<file path="src/rtl/atm_account_arbiter_pkg.sv">
`default_nettype none
// ============================================================================
// Module      : atm_pkg
// Description : Shared definitions for the ATM account arbiter slice: FSM
//               state encoding, transaction op codes and default balance.
// Revision    : 1.0 - initial release
// ============================================================================
package atm_pkg;

  typedef enum logic [1:0] {
    IDLE    = 2'd0,
    EXEC    = 2'd1,
    RESP    = 2'd2,
    RELEASE = 2'd3
  } state_t;

  localparam logic OP_DEPOSIT  = 1'b0;
  localparam logic OP_WITHDRAW = 1'b1;

  localparam logic [63:0] DEFAULT_INIT_BALANCE = 64'd4500;

endpackage
`default_nettype wire

</file>
<file path="src/rtl/atm_account_arbiter_if.sv">
`default_nettype none
// ============================================================================
// Module      : atm_account_arbiter_if
// Description : Request/response bundle between the ATM front-end
//               controllers (master) and the account arbiter (slave).
//   req      N_PORTS        per-port level request, held until ack
//   op       N_PORTS        per-port op, 1 = withdraw, 0 = deposit
//   amount   N_PORTS*AMT_W  per-port amount, port i at [i*AMT_W +: AMT_W]
//   ack      N_PORTS        one-cycle completion pulse to the served port
//   ok/insufficient/overflow  status, valid while ack is high
//   balance  BAL_W          current balance
//   busy     1              arbiter not idle
// Revision    : 1.0 - initial release
// ============================================================================
interface atm_account_arbiter_if #(
  parameter int N_PORTS = 4,
  parameter int AMT_W   = 32,
  parameter int BAL_W   = 64
) ();

  logic [N_PORTS-1:0]       req;
  logic [N_PORTS-1:0]       op;
  logic [N_PORTS*AMT_W-1:0] amount;
  logic [N_PORTS-1:0]       ack;
  logic                     ok;
  logic                     insufficient;
  logic                     overflow;
  logic [BAL_W-1:0]         balance;
  logic                     busy;

  modport master (
    output req, op, amount,
    input  ack, ok, insufficient, overflow, balance, busy
  );

  modport slave (
    input  req, op, amount,
    output ack, ok, insufficient, overflow, balance, busy
  );

endinterface
`default_nettype wire

</file>
<file path="src/rtl/atm_account_arbiter_rr_picker.sv">
`default_nettype none
// ============================================================================
// Module      : rr_picker
// Description : Combinational round-robin picker. Returns the first set
//               request bit scanning ptr, ptr+1, ... modulo N_PORTS.
//   req_i     N_PORTS  request vector
//   ptr_i     IDX_W    highest-priority index
//   winner_o  IDX_W    selected index (valid only with valid_o)
//   valid_o   1        any request present
// Revision    : 1.0 - initial release
// ============================================================================
module rr_picker #(
  parameter int N_PORTS = 4,
  parameter int IDX_W   = $clog2(N_PORTS)
) (
  input  logic [N_PORTS-1:0] req_i,
  input  logic [IDX_W-1:0]   ptr_i,
  output logic [IDX_W-1:0]   winner_o,
  output logic               valid_o
);

  logic [2*N_PORTS-1:0] w_req2;
  logic [N_PORTS-1:0]   w_rot;
  logic [IDX_W-1:0]     w_off;
  logic [IDX_W:0]       w_sum;

  // Rotate so that bit 0 of w_rot corresponds to port ptr_i.
  assign w_req2 = {req_i, req_i};
  assign w_rot  = w_req2[N_PORTS-1:0] >> ptr_i | w_req2[2*N_PORTS-1:N_PORTS] << (IDX_W'(N_PORTS) - ptr_i);

  // Lowest set bit of the rotated vector; scanning downward lets the
  // smallest offset overwrite the larger ones.
  always_comb begin
    w_off = '0;
    for (int i = N_PORTS - 1; i >= 0; i--) begin
      if (w_rot[i]) begin
        w_off = IDX_W'(i);
      end
    end
  end

  assign w_sum    = {1'b0, ptr_i} + {1'b0, w_off};
  assign winner_o = (w_sum >= (IDX_W + 1)'(N_PORTS)) ?
                    IDX_W'(w_sum - (IDX_W + 1)'(N_PORTS)) : w_sum[IDX_W-1:0];
  assign valid_o  = |req_i;

endmodule
`default_nettype wire

</file>
<file path="src/rtl/atm_account_arbiter.sv">
`default_nettype none
// ============================================================================
// Module      : atm_account_arbiter
// Description : Round-robin arbiter that serialises deposit/withdraw
//               transactions from N_PORTS ATM controllers onto a single
//               balance register and reports per-transaction status.
//   clk     1  clock, rising edge
//   rst     1  synchronous active-high reset
//   bus_io  atm_account_arbiter_if.slave  request/status bundle
// Revision    : 1.0 - initial release
// ============================================================================
module atm_account_arbiter
  import atm_pkg::*;
#(
  parameter int               N_PORTS      = 4,
  parameter int               AMT_W        = 32,
  parameter int               BAL_W        = 64,
  parameter logic [BAL_W-1:0] INIT_BALANCE = BAL_W'(DEFAULT_INIT_BALANCE)
) (
  input  logic                 clk,
  input  logic                 rst,
  atm_account_arbiter_if.slave bus_io
);

  localparam int IDX_W = $clog2(N_PORTS);

  state_t             state_q, state_d;
  logic [IDX_W-1:0]   ptr_q, ptr_d;
  logic [IDX_W-1:0]   win_q, win_d;
  logic               op_q, op_d;
  logic [AMT_W-1:0]   amt_q, amt_d;
  logic [BAL_W-1:0]   bal_q, bal_d;
  logic               ok_q, ok_d;
  logic               insuf_q, insuf_d;
  logic               ovf_q, ovf_d;

  logic [IDX_W-1:0]   w_pick_win;
  logic               w_pick_valid;
  logic [AMT_W-1:0]   w_pick_amt;
  logic               w_pick_op;
  logic [BAL_W-1:0]   w_amt_ext;
  logic [BAL_W:0]     w_sum;

  rr_picker #(
    .N_PORTS (N_PORTS),
    .IDX_W   (IDX_W)
  ) u_picker (
    .req_i    (bus_io.req),
    .ptr_i    (ptr_q),
    .winner_o (w_pick_win),
    .valid_o  (w_pick_valid)
  );

  // Mux the winner's fields out of the flat request vectors.
  always_comb begin
    w_pick_amt = '0;
    w_pick_op  = 1'b0;
    for (int i = 0; i < N_PORTS; i++) begin
      if (w_pick_win == IDX_W'(i)) begin
        w_pick_amt = bus_io.amount[i*AMT_W +: AMT_W];
        w_pick_op  = bus_io.op[i];
      end
    end
  end

  // One extra bit catches deposit carry-out as overflow.
  assign w_amt_ext = BAL_W'(amt_q);
  assign w_sum     = {1'b0, bal_q} + {1'b0, w_amt_ext};

  always_ff @(posedge clk) begin
    if (rst) begin
      state_q <= IDLE;
      ptr_q   <= '0;
      win_q   <= '0;
      op_q    <= OP_DEPOSIT;
      amt_q   <= '0;
      bal_q   <= INIT_BALANCE;
      ok_q    <= 1'b0;
      insuf_q <= 1'b0;
      ovf_q   <= 1'b0;
    end else begin
      state_q <= state_d;
      ptr_q   <= ptr_d;
      win_q   <= win_d;
      op_q    <= op_d;
      amt_q   <= amt_d;
      bal_q   <= bal_d;
      ok_q    <= ok_d;
      insuf_q <= insuf_d;
      ovf_q   <= ovf_d;
    end
  end

  always_comb begin
    state_d = state_q;
    ptr_d   = ptr_q;
    win_d   = win_q;
    op_d    = op_q;
    amt_d   = amt_q;
    bal_d   = bal_q;
    ok_d    = ok_q;
    insuf_d = insuf_q;
    ovf_d   = ovf_q;
    case (state_q)
      IDLE: begin
        if (w_pick_valid) begin
          win_d   = w_pick_win;
          op_d    = w_pick_op;
          amt_d   = w_pick_amt;
          ptr_d   = (w_pick_win == IDX_W'(N_PORTS - 1)) ? '0 : w_pick_win + 1'b1;
          state_d = EXEC;
        end
      end
      EXEC: begin
        ok_d    = 1'b0;
        insuf_d = 1'b0;
        ovf_d   = 1'b0;
        if (op_q == OP_WITHDRAW) begin
          if (w_amt_ext <= bal_q) begin
            bal_d = bal_q - w_amt_ext;
            ok_d  = 1'b1;
          end else begin
            insuf_d = 1'b1;
          end
        end else begin
          if (w_sum[BAL_W]) begin
            ovf_d = 1'b1;
          end else begin
            bal_d = w_sum[BAL_W-1:0];
            ok_d  = 1'b1;
          end
        end
        state_d = RESP;
      end
      RESP: begin
        ok_d    = 1'b0;
        insuf_d = 1'b0;
        ovf_d   = 1'b0;
        state_d = RELEASE;
      end
      RELEASE: begin
        // Hold here until the served port drops its request so a
        // still-asserted level request is not granted twice.
        if (!bus_io.req[win_q]) begin
          state_d = IDLE;
        end
      end
      default: state_d = IDLE;
    endcase
  end

  assign bus_io.ack          = (state_q == RESP) ?
                               ({{(N_PORTS-1){1'b0}}, 1'b1} << win_q) : '0;
  assign bus_io.ok           = ok_q;
  assign bus_io.insufficient = insuf_q;
  assign bus_io.overflow     = ovf_q;
  assign bus_io.balance      = bal_q;
  assign bus_io.busy         = (state_q != IDLE);

endmodule
`default_nettype wire

</file>
<file path="src/flat_wrapper.sv">
// flat-port wrapper written by rule: the top's interface ports become plain ports
module atm_account_arbiter_flat import atm_pkg::*;
#(
  parameter int               N_PORTS      = 4,
  parameter int               AMT_W        = 32,
  parameter int               BAL_W        = 64,
  parameter logic [BAL_W-1:0] INIT_BALANCE = BAL_W'(DEFAULT_INIT_BALANCE)
)
  (clk, rst, bus_io_req, bus_io_op, bus_io_amount, bus_io_ack, bus_io_ok, bus_io_insufficient, bus_io_overflow, bus_io_balance, bus_io_busy);
  atm_account_arbiter_if #(.N_PORTS(N_PORTS), .AMT_W(AMT_W), .BAL_W(BAL_W)) bus_io_i ();
  input  logic clk;
  input  logic rst;
  input wire logic [$bits(bus_io_i.req)-1:0] bus_io_req;
  input wire logic [$bits(bus_io_i.op)-1:0] bus_io_op;
  input wire logic [$bits(bus_io_i.amount)-1:0] bus_io_amount;
  output wire logic [$bits(bus_io_i.ack)-1:0] bus_io_ack;
  output wire logic [$bits(bus_io_i.ok)-1:0] bus_io_ok;
  output wire logic [$bits(bus_io_i.insufficient)-1:0] bus_io_insufficient;
  output wire logic [$bits(bus_io_i.overflow)-1:0] bus_io_overflow;
  output wire logic [$bits(bus_io_i.balance)-1:0] bus_io_balance;
  output wire logic [$bits(bus_io_i.busy)-1:0] bus_io_busy;
  assign bus_io_i.req = bus_io_req;
  assign bus_io_i.op = bus_io_op;
  assign bus_io_i.amount = bus_io_amount;
  assign bus_io_ack = bus_io_i.ack;
  assign bus_io_ok = bus_io_i.ok;
  assign bus_io_insufficient = bus_io_i.insufficient;
  assign bus_io_overflow = bus_io_i.overflow;
  assign bus_io_balance = bus_io_i.balance;
  assign bus_io_busy = bus_io_i.busy;
  atm_account_arbiter #(.N_PORTS(N_PORTS), .AMT_W(AMT_W), .BAL_W(BAL_W), .INIT_BALANCE(INIT_BALANCE)) u_core (.clk(clk), .rst(rst), .bus_io(bus_io_i));
endmodule
</file>
<file path="config.mk">
export PLATFORM = asap7
export DESIGN_NAME = atm_account_arbiter_flat
export DESIGN_NICKNAME = d
export VERILOG_FILES = /design/src/rtl/atm_account_arbiter_pkg.sv /design/src/rtl/atm_account_arbiter_if.sv /design/src/rtl/atm_account_arbiter_rr_picker.sv /design/src/rtl/atm_account_arbiter.sv /design/src/flat_wrapper.sv
export SDC_FILE = /design/constraint.sdc
export NUM_CORES = 1
export LEC_CHECK = 0
export BUFFER_PORTS_ARGS = -buffer_cell BUFx2_ASAP7_75t_R
export CORE_UTILIZATION = 52
export CORNER = TC
export CTS_CLUSTER_SIZE = 20
export DETAILED_ROUTE_END_ITERATION = 8
export GPL_TIMING_DRIVEN = 0
export PLACE_DENSITY_LB_ADDON = 0.2
export SLEW_MARGIN = 20
export SYNTH_ARGS = -nofsm -noshare
export SYNTH_HDL_FRONTEND = slang
export SYNTH_HIERARCHICAL = 1
export SYNTH_MINIMUM_KEEP_SIZE = 0
export SYNTH_SLANG_ARGS = --single-unit
</file>
<file path="constraint.sdc">
# times in ps, capacitances in fF
create_clock -name clk -period 1191 [get_ports clk]
set_input_delay 59.55 -clock clk [delete_from_list [all_inputs] [get_ports clk]]
set_output_delay 59.55 -clock clk [all_outputs]
set_load 0.5 [all_outputs]
</file>
# Word level (Yosys, flattened, before mapping)

Cells that the tools add are included.

Add/sub/neg operators: 6
Multiply operators: 0
Div/mod/pow operators: 0
Order comparisons: 3
Eq/ne operators: 10
Shifts and indexed selects: 3
Muxes and demuxes: 33
Bitwise logic cells: 1
Reduce and logical (&&, ||, !) cells: 8

Operator list:

| cell                | count |
|---|---|
| $mux 64             | 3 |
| $mux 32             | 4 |
| $add 64x32->65      | 1 |
| $le 32x64->1        | 1 |
| $sub 64x32->64      | 1 |
| $mux 2              | 8 |
| $mux 1              | 12 |
| $eq 2x2->1 const B  | 4 |
| $pmux 2 s4          | 1 |
| $ne 2x2->1 const B  | 3 |
| $pmux 1 s2          | 3 |
| $eq 2x1->1 const B  | 2 |
| $logic_not 2->1     | 2 |
| $mux 4              | 1 |
| $or 4x4->4          | 1 |
| $reduce_and 2->1    | 2 |
| $reduce_bool 2->1   | 2 |
| $reduce_or 4->1     | 1 |
| $shl 1x2->4 const A | 1 |
| $shl 4x2->4         | 1 |
| $shr 4x2->4         | 1 |
| $add 2x2->3         | 1 |
| $ge 3x3->1 const B  | 1 |
| $lt 2x3->1 const B  | 1 |
| other kinds (6)     | 6 |

Bits in registers: 106
Latch bits: 0
Memory bits (writable): 0
Memory bits (read-only): 0
Bits of input ports: 138
Memories: 0

# Logic depth before layout (Yosys ltp)

Gate-level depths: netlist of run 1.

Depth after elaboration: 15
Mapped depth: 16
Depth with buffers taken out: 13

# By module

Netlist of run 1, hierarchy kept.

By module, submodules not included:

| module              | instances | cells an instance | area each (um^2) | sequential area each (um^2) |
|---|---|---|---|---|
| atm_account_arbiter | 1         | 1705              | 190.065          | 30.910 |
| rr_picker           | 1         | 16                | 1.516            | 0.000 |

# Worst setup path before layout of run 1

No wires, ideal clock.

Path type: register -> register
From: register u_core.bal_q[1], in the netlist u_core/bus_io.balance[1]
To: register u_core.bal_q[40], in the netlist u_core/bus_io.balance[40]
Setup time: 18.0 ps
Arrival time: 446.3 ps
Setup slack: 726.7 ps
Cell stages (with the launch flop): 16
Buffers on the path: 3
Period minus slack after synthesis: 464.3 ps
Cell sequence: DFFHQNx1 > INVx1 > FAx1 > OA21x2 > OAI22x1 > AO211x2 > AO221x1 > AND2x2 > AOI21x1 > OR5x1 > BUFx6f > AND2x4 > BUFx6f > BUFx6f > AOI21x1 > OA21x2

Word-level cells in the longest chain between the ends: 3

Ends and longest elaborated chain:

| what                                                         | RTL line                  | text |
|---|---|---|
| start, declared                                              | atm_account_arbiter.sv:32 | `logic [BAL_W-1:0] bal_q, bal_d;` |
| start signal, assigned                                       | atm_account_arbiter.sv:87 | `bal_q <= bal_d;` |
| $add 64x32->65 (tied with other cells)                       | atm_account_arbiter.sv:68 | `assign w_sum = {1'b0, bal_q} + {1'b0, w_amt_ext};` |
| $ne 2x1->1 (no line) (tied with other cells)                 | -                         |  |
| $reduce_and 3->1 (no line) / $mux 64 (equally long branches) | -                         |  |

Parallel ways exist; a longest one is shown, timed or not. The select of a mux whose other input is x is not followed.
A chain may end at the register's enable or synchronous reset.

# Final worst setup path of run 1

From: register u_core.amt_q[0]
To: register u_core.bal_q[29], in the netlist u_core/bus_io.balance[29]

Word-level cells in the longest chain between the ends: 3

Ends and longest elaborated chain:

| what                                                         | RTL line                  | text |
|---|---|---|
| start, declared                                              | atm_account_arbiter.sv:31 | `logic [AMT_W-1:0] amt_q, amt_d;` |
| start signal, assigned                                       | atm_account_arbiter.sv:86 | `amt_q <= amt_d;` |
| $add 64x32->65 (tied with other cells)                       | atm_account_arbiter.sv:68 |  |
| $ne 2x1->1 (no line) (tied with other cells)                 | -                         |  |
| $reduce_and 3->1 (no line) / $mux 64 (equally long branches) | -                         |  |

Parallel ways exist; a longest one is shown, timed or not. The select of a mux whose other input is x is not followed.

==> impl_metrics.py, run 1 <==
metrics = {
    "worst_setup_path": {
        "timing.critical_path.slowest_cell_delay_ps": 71,
        "worst-path-stages": 15,
        "critical_path.n_buffers_inverters": 5,
        "cp_slowest_cell": "DFFHQNx1",
        "cpMostUsedCell": "BUFx2",
        "critical_path.top_delay_family": "buffers and inverters",
        "path_max_fanout": 10,
        "criticalPathCategory": "flop to flop",
        "cp_data_required_time_ps": 1250,
        "worst-r2r-cell-count": 15,
        "path_cells": "INVx1 > AND2x2 > FAx1 > INVx1 > MAJx2 > AOI211x1 > OAI21x1 > AO31x2 > NAND3x1 > AND2x2 > BUFx2 > BUFx2 > BUFx2 > AO21x1 > AND4x1",
        "cp_data_arrival_time_ps": 627,
        "timing.critical_path.from_type": "flop",
        "worstSetupEndpointType": "flop",
    },
    "timing": {
        "setup-violations-final": 0,
        "fmax_ghz": 1.76,
        "transition_time_of_the_tightest_slew_check_pin_ps": 84.7,
        "unrepaired_setup_endpoints_after_global_routing": "no",
        "slew-limit-headroom_pct": 73.5,
        "maxSlewViolCount": 0,
        "timing.clock.skew_ps": 6.33,
        "timing_hold_violations_final": 0,
        "hold_ws_ps": 12.9,
        "timing.final.crit_period_ps": 568,
        "fin_crit_sh_pct": 47.7,
        "finalSetupTns_ps": 0,
    },
    "synth": {
        "synth_async_sr_flop_share_pct": 0,
        "synth_cells": 1721,
        "synthMostInstantiatedCell": "AO21x1",
        "ys_top_cells_by_count": "166 x AO21x1, 157 x INVx1, 140 x AND2x2",
        "ys_warn_count": 34,
        "synth_flop_type": "DFFHQNx1",
        "synthDominantCellAreaShare_pct": 16.1,
        "netlist_area_before_placement_sq_um": 192,
        "synth-seq-area-share_pct": 16.1,
        "synth.largest_area_cell": "DFFHQNx1",
        "synth.top_cells.by_area": "DFFHQNx1 16%, AO21x1 7.6%, OA211x2 7.4%, AND2x2 6.4%, XNOR2x2 5.4%",
        "synth_comb_area_leader": "compound AO/OA/AOI/OAI gates",
        "synth_adder_area_share_pct": 2.20,
        "yosys_register_bits": 106,
        "average_footprint_of_a_synthesized_cell_sq_um": 0.111,
        "yosys.area_share.xor_xnor_pct": 7.88,
        "synthSimpleGateAreaFrac_pct": 31.3,
        "synth_compound_area_share_pct": 33.0,
        "synth.net_count": 1861,
        "netlist-cell-type-count": 50,
    },
    "route": {
        "drc_errors": 0,
        "firstDrtPassIters": 4,
        "via_count": 17781,
        "drt-wirelength-per-cell_um": 2.90,
        "detail_route.vias_per_cell": 8.53,
        "drt_iter0_drc": 471,
        "route.final.wire_length_mm": 6.06,
        "detail-route-antenna-nets": 0,
    },
    "die": {
        "die-area_sq_um": 449,
        "design.portCount": 210,
        "design.core.area_sq_um": 361,
        "initial_utilization_pct": 53.0,
        "die_h_um": 21.2,
        "floorplan.die.width_um": 21.2,
        "floorplan.rows": 70,
    },
    "cts": {
        "root_buffer": "BUFx4",
        "number_of_buffers_inserted_by_post_cts_setup_repair": 0,
        "htreeDepth": 3,
        "hold_fix_buffers_at_cts": 0,
        "path_clk_slew_ps": 35,
        "tritoncts_clock_tree": "built",
        "post_cts_resize_count": 0,
        "cts.path.max_buffers": 2,
        "cts_inserted_buffers": 9,
        "worst_skew_late_latency_ps": 73,
        "cts_num_sinks": 106,
    },
    "power": {
        "p_seq_share_pct": 18.4,
        "ir_worst_vdd_uv": 977,
        "switching_share_pct": 45.9,
        "power.switching_mw": 0.370,
        "clock_power_share_pct": 7.9,
        "combinationalPowerShare_pct": 73.7,
        "total_power_divided_by_cell_area_nw_per_um2": 3780,
        "power.internal_mw": 0.436,
        "power.leakage_nw": 195,
    },
    "placed_design": {
        "hpwl_mm": 4.86,
        "placement.io_buffers": 208,
        "placed_area_sq_um": 211,
        "placed_cells": 2069,
        "gpl.final_weighted_congestion": 0.650,
    },
    "finish": {
        "utilization_pct": 59.0,
        "fillerInstances": 2101,
        "final_nets": 2080,
        "area_growth_pct": 11.3,
        "layout.cell_area.non_filler_sq_um": 213,
        "multi_input_area_sq_um": 143,
        "antenna_cells": 0,
        "final_cell_count_no_fill": 2085,
        "sequential_cell_area_sq_um": 30.9,
        "drive_above_1_share_pct": 47.4,
    },
    "status": {
        "outcome": "finished clean",
    },
    "grt": {
        "grt_first_pass_wirelength_mm": 8.83,
        "grt_remaining_overflow": 0,
        "grt_pass1_vias": 15596,
        "grtUsageTotal_pct": 15.7,
        "grt_max_degree": 20,
    },
    "hold_path": {
        "worstHoldPathType": "primary input to flop",
        "worst_hold_path.num_cells": 3,
    },
    "run": {
        "maxCapViolCount": 0,
    },
}
==> layout make-up <==
class | instances | share of cell area, %
Clock buffer | 10 | 0.526
Timing Repair Buffer | 208 | 7.11
Clock inverter | 6 | 0.615
Inverter | 159 | 3.28
Multi-Input combinational cell | 1314 | 66.8
Tap cell | 140 | 1.91
Buffer | 142 | 5.22
Sequential cell | 106 | 14.5
==> flip-flops by register name (all words and copies together) (netlist names) <==
name and flops:
u_core/amt_q 32, u_core/state_q 2, u_core/bus_io.ok 1, u_core/win_q 2, u_core/bus_io.balance 64, u_core/bus_io.insufficient 1
u_core/op_q 1, u_core/bus_io.overflow 1, u_core/ptr_q 2
==> power groups by stage <==
stage	clock, mW	combinational (mW)	sequential [mW]
5_1_grt	0.0670	0.611	0.149
4_1_cts	0.0638	0.585	0.148
3_3_place_gp	0	0.579	0.153
2_1_floorplan	0	0.492	0.150
3_5_place_dp	0	0.583	0.153
6_report	0.0637	0.595	0.148
==> path summary, 6_finish.rpt <==
path / startpoint / endpoint / slack [ps]
setup reg to reg: u_core/amt_q[0]$_SDFFE_PP0P_ / u_core/bus_io.balance[29]$_SDFFE_PP0P_ / 623
hold reg to reg: u_core/ptr_q[0]$_SDFFE_PP0P_ / u_core/ptr_q[0]$_SDFFE_PP0P_ / 60
hold / removal: bus_io_amount[108] / u_core/amt_q[12]$_SDFFE_PP0P_ / 13
setup / recovery: u_core/amt_q[0]$_SDFFE_PP0P_ / u_core/bus_io.balance[29]$_SDFFE_PP0P_ / 623
==> stage by stage <==
stage	total power, mW	setup slack (ps)
2_1_floorplan	0.642	727
3_3_place_gp	0.732	645
3_5_place_dp	0.736	643
4_1_cts	0.796	638
5_1_grt	0.827	617
6_report	0.806	623
==> logic make-up (layout without fill, tap and decap cells) <==
logic type | after synthesis | in the layout
flops | 106 | 106
fa+ha+maj | 31 | 31
buf+inv | 301 | 525
xor+xnor | 94 | 94
simple gates | 645 | 645
compound gates | 544 | 544
==> routing by layer <==
metal | part of all wire, % | up-vias | routed length (um) | global-route usage (%)
M1 | - | 6608 | - | -
M2 | 33 | 9355 | 2000 | 33.3
M3 | 49 | 1594 | 2950 | 32.5
M4 | 15 | 216 | 909 | 6.67
M5 | 3.2 | 8 | 196 | 3.53
M6 | 0.066 | 0 | 4 | 0
M7 | 0 | - | 0 | 0
==> worst reg2reg max path: stages (launching register included) <==
cell and delay [ps]:
DFFHQNx1 71, INVx1 28, AND2x2 31, FAx1 27
INVx1 18, MAJx2 36, AOI211x1 40, OAI21x1 24
AO31x2 26, NAND3x1 18, AND2x2 29, BUFx2 36
BUFx2 50, BUFx2 53, AO21x1 36, AND4x1 32
==> placed cells by master (no fill, tap or decap), drive strengths merged, types with 27 or more instances in the layout <==
cell and n:
BUF 360, AO21 168, INV 162, AND2 141
OA211 122, NAND2 115, DFFHQN 106, AND3 76
OR2 73, XNOR2 67, AND4 60, OR3 58
OA21 58, NOR2 45, OAI21 32, OR4 32
MAJ 29, AOI211 29, AOI21 28, XOR2 27
(Power assumes the default switching activity.)
==> run 2, diff against run 1 <==
--- a/config.mk
+++ b/config.mk
@@ -5,6 +5,7 @@
 export SDC_FILE = /design/constraint.sdc
 export NUM_CORES = 1
 export LEC_CHECK = 0
+export ABC_AREA = 1
 export BUFFER_PORTS_ARGS = -buffer_cell BUFx2_ASAP7_75t_R
 export CORE_UTILIZATION = 52
 export CORNER = TC
==> constraint.sdc (replaced) <==
# times in ps, capacitances in fF
create_clock -name clk -period 510 [get_ports clk]
set_input_delay 25.5 -clock clk [delete_from_list [all_inputs] [get_ports clk]]
set_output_delay 25.5 -clock clk [all_outputs]
set_load 0.5 [all_outputs]
==> run 2 against run 1 <==
Effect of this change: sequential cell count unchanged; synthesized area increased by 19%; register-to-register slack worse by 600 ps; wire length up 16%; largest cell class unchanged; largest power group unchanged.
==> impl_metrics.py, run 2 <==
metrics = {
    "route": {
        "route.final.wire_length_mm": 7.02,
        "firstDrtPassIters": 4,
        "detail_route.vias_per_cell": 7.75,
        "drt-wirelength-per-cell_um": 2.70,
        "drt_iter0_drc": 313,
        "drc_errors": 0,
        "via_count": 20167,
        "detail-route-antenna-nets": 0,
    },
    "timing": {
        "fmax_ghz": 2.03,
        "transition_time_of_the_tightest_slew_check_pin_ps": 93.0,
        "timing.final.crit_period_ps": 492,
        "timing.clock.skew_ps": 6.78,
        "fin_crit_sh_pct": 96.5,
        "timing_hold_violations_final": 0,
        "setup-violations-final": 0,
        "unrepaired_setup_endpoints_after_global_routing": "no",
        "slew-limit-headroom_pct": 70.9,
        "maxSlewViolCount": 0,
        "worst_slack_ps": 17.8,
    },
    "grt": {
        "grt_max_degree": 19,
        "grt_first_pass_wirelength_mm": 10.2,
        "grt_remaining_overflow": 0,
        "grt_pass1_vias": 18028,
        "grtUsageTotal_pct": 15.8,
    },
    "die": {
        "design.core.area_sq_um": 434,
        "floorplan.rows": 77,
        "die-area_sq_um": 526,
        "design.portCount": 210,
        "floorplan.die.width_um": 22.9,
        "die_h_um": 22.9,
        "initial_utilization_pct": 52.4,
    },
    "power": {
        "power.total_mw": 3.32,
        "total_power_divided_by_cell_area_nw_per_um2": 13100,
        "power.leakage_nw": 216,
        "ir_worst_vdd_uv": 3460,
    },
    "hold_path": {
        "worstHoldPathType": "primary input to flop",
    },
    "cts": {
        "tritoncts_clock_tree": "built",
        "root_buffer": "BUFx4",
        "cts_num_sinks": 106,
        "htreeDepth": 3,
        "worst_skew_late_latency_ps": 77,
        "path_clk_slew_ps": 33,
        "cts.path.max_buffers": 2,
        "cts_inserted_buffers": 9,
    },
    "worst_setup_path": {
        "path_cells": "INVx2 > FAx1 > INVx1 > OAI21x1 > NAND2x1 > AOI21x1 > OAI21x1 > NAND2x2 > OAI21x1 > AOI21x1 > BUFx6f > INVx2 > BUFx6f > BUFx12f > NAND2x1 > AOI21x1",
        "critical_path.top_delay_family": "buffers and inverters",
        "critical_path.n_buffers_inverters": 6,
        "worstSetupEndpointType": "flop",
        "cp_slowest_cell": "DFFHQNx1",
        "timing.critical_path.slowest_cell_delay_ps": 80,
        "cp_data_arrival_time_ps": 567,
        "path_max_fanout": 10,
        "cp_data_required_time_ps": 584,
        "criticalPathCategory": "flop to flop",
        "timing.critical_path.from_type": "flop",
    },
    "finish": {
        "area_growth_pct": 10.8,
        "drive_above_1_share_pct": 27.8,
        "largest_register_ffs": 64,
        "final_cell_count_no_fill": 2601,
        "highest_count_cells_in_the_layout_ignoring_fill_and_taps": "336 x INVx1, 318 x BUFx2, 261 x NOR2x1, 249 x NAND2x1, 241 x AOI21x1",
        "final_nets": 2582,
        "final_common_cell": "INVx1",
        "antenna_cells": 0,
        "layout.cell_area.non_filler_sq_um": 252,
    },
    "run": {
        "maxCapViolCount": 0,
    },
    "synth": {
        "synthDominantCellAreaShare_pct": 13.6,
        "synth.largest_area_cell": "DFFHQNx1",
        "ys_top_cells_by_count": "340 x INVx1, 262 x NOR2x1, 249 x NAND2x1",
        "synth.net_count": 2322,
        "synth_cells": 2182,
        "yosys_register_bits": 106,
        "synth_async_sr_flop_share_pct": 0,
        "synthMostInstantiatedCell": "INVx1",
        "netlist-cell-type-count": 43,
        "average_footprint_of_a_synthesized_cell_sq_um": 0.104,
        "netlist_area_before_placement_sq_um": 228,
        "synth_flop_type": "DFFHQNx1",
        "synth.top_cells.by_area": "DFFHQNx1 14%, AOI21x1 12%, OAI21x1 11%, NOR2x1 10%, NAND2x1 9.6%",
        "ys_warn_count": 34,
        "synth-seq-area-share_pct": 13.6,
    },
    "placed_design": {
        "hpwl_mm": 6.05,
        "placed_area_sq_um": 248,
        "place_ws_ps": -4.61,
        "placed_cells": 2545,
        "gpl.final_weighted_congestion": 0.678,
        "placement.io_buffers": 209,
    },
    "status": {
        "outcome": "finished clean",
    },
}
==> run 2: layout make-up <==
cell class	count	area, sq um
flip-flops and latches	106	30.9
multi-input cells	1622	173
repair buffers	249	18.2
clock buffers	10	1.12
inverters	357	16.0
plain buffers	97	8.30
well taps	154	4.49
clock inverters	6	0.598
fillers	2429	182
==> run 2: logic make-up after synthesis <==
family | after synthesis | share of synthesized area [%]
xor gates and xnor gates | 82 | 5.78
DFF | 106 | 13.6
buffers and inverters | 454 | 10.6
and+or+nand+nor | 827 | 34.4
adders and majority gates | 15 | 0.928
AOI/OAI and AO/OA | 698 | 34.7
==> run 2: per-layer routing <==
metal | vias to the layer above | global-route usage [%] | wire, um
M7 | - | 0 | 0
M6 | 0 | 0 | 0
M5 | 0 | 4.14 | 248
M4 | 191 | 6.26 | 957
M3 | 1529 | 32.6 | 3440
M2 | 10803 | 33.7 | 2370
M1 | 7644 | - | -
==> run 2: worst reg2reg max path, stage by stage (launching register included) <==
cell,delay [ps]
DFFHQNx1,80
INVx2,29
FAx1,48
INVx1,30
OAI21x1,32
NAND2x1,21
AOI21x1,27
OAI21x1,20
NAND2x2,28
OAI21x1,20
AOI21x1,25
BUFx6f,27
INVx2,15
BUFx6f,25
BUFx12f,31
NAND2x1,20
AOI21x1,14
==> run 2: where the power goes <==
part           internal (mW)  switching [mW]
logic                   1.05            1.70
clock network         0.0474          0.0972
registers              0.352          0.0733
==> run 2: metrics by stage <==
| stage | setup TNS, ps | util (%) | hold WS, ps |
|---|---|---|---|
| 2_1_floorplan | 0 | - | 39.4 |
| 3_3_place_gp | -7.28 | 57.0 | 58.2 |
| 3_5_place_dp | -42.5 | 57.0 | 59.6 |
| 4_1_cts | 0 | 58.0 | 0.251 |
| 5_1_grt | 0 | 58.1 | 0.379 |
| 6_report | 0 | 58.1 | 6.72 |
==> run 2: final timing paths <==
kind                                                             start                                     end  slack [ps]  depth (start not counted)
worst max-delay path                      u_core/amt_q[1]$_SDFFE_PP0P_  u_core/bus_io.balance[58]$_SDFFE_PP0P_          18                         16
worst min-delay path                                 bus_io_amount[87]           u_core/amt_q[23]$_SDFFE_PP0P_           7                          5
worst max register to register            u_core/amt_q[1]$_SDFFE_PP0P_  u_core/bus_io.balance[58]$_SDFFE_PP0P_          18                         16
worst min register to register  u_core/bus_io.balance[11]$_SDFFE_PP0P_  u_core/bus_io.balance[11]$_SDFFE_PP0P_          69                          2
==> run 2: timing repair <==
item / in CTS / in global routing
hold endpoints to repair: 20 / 4
setup endpoints to repair: 25 / 55
gates cloned: 0 / 0
gates resized for setup: 0 / 5
setup buffers: 2 / 0
hold buffers: 34 / 4
pin swaps: 1 / 1
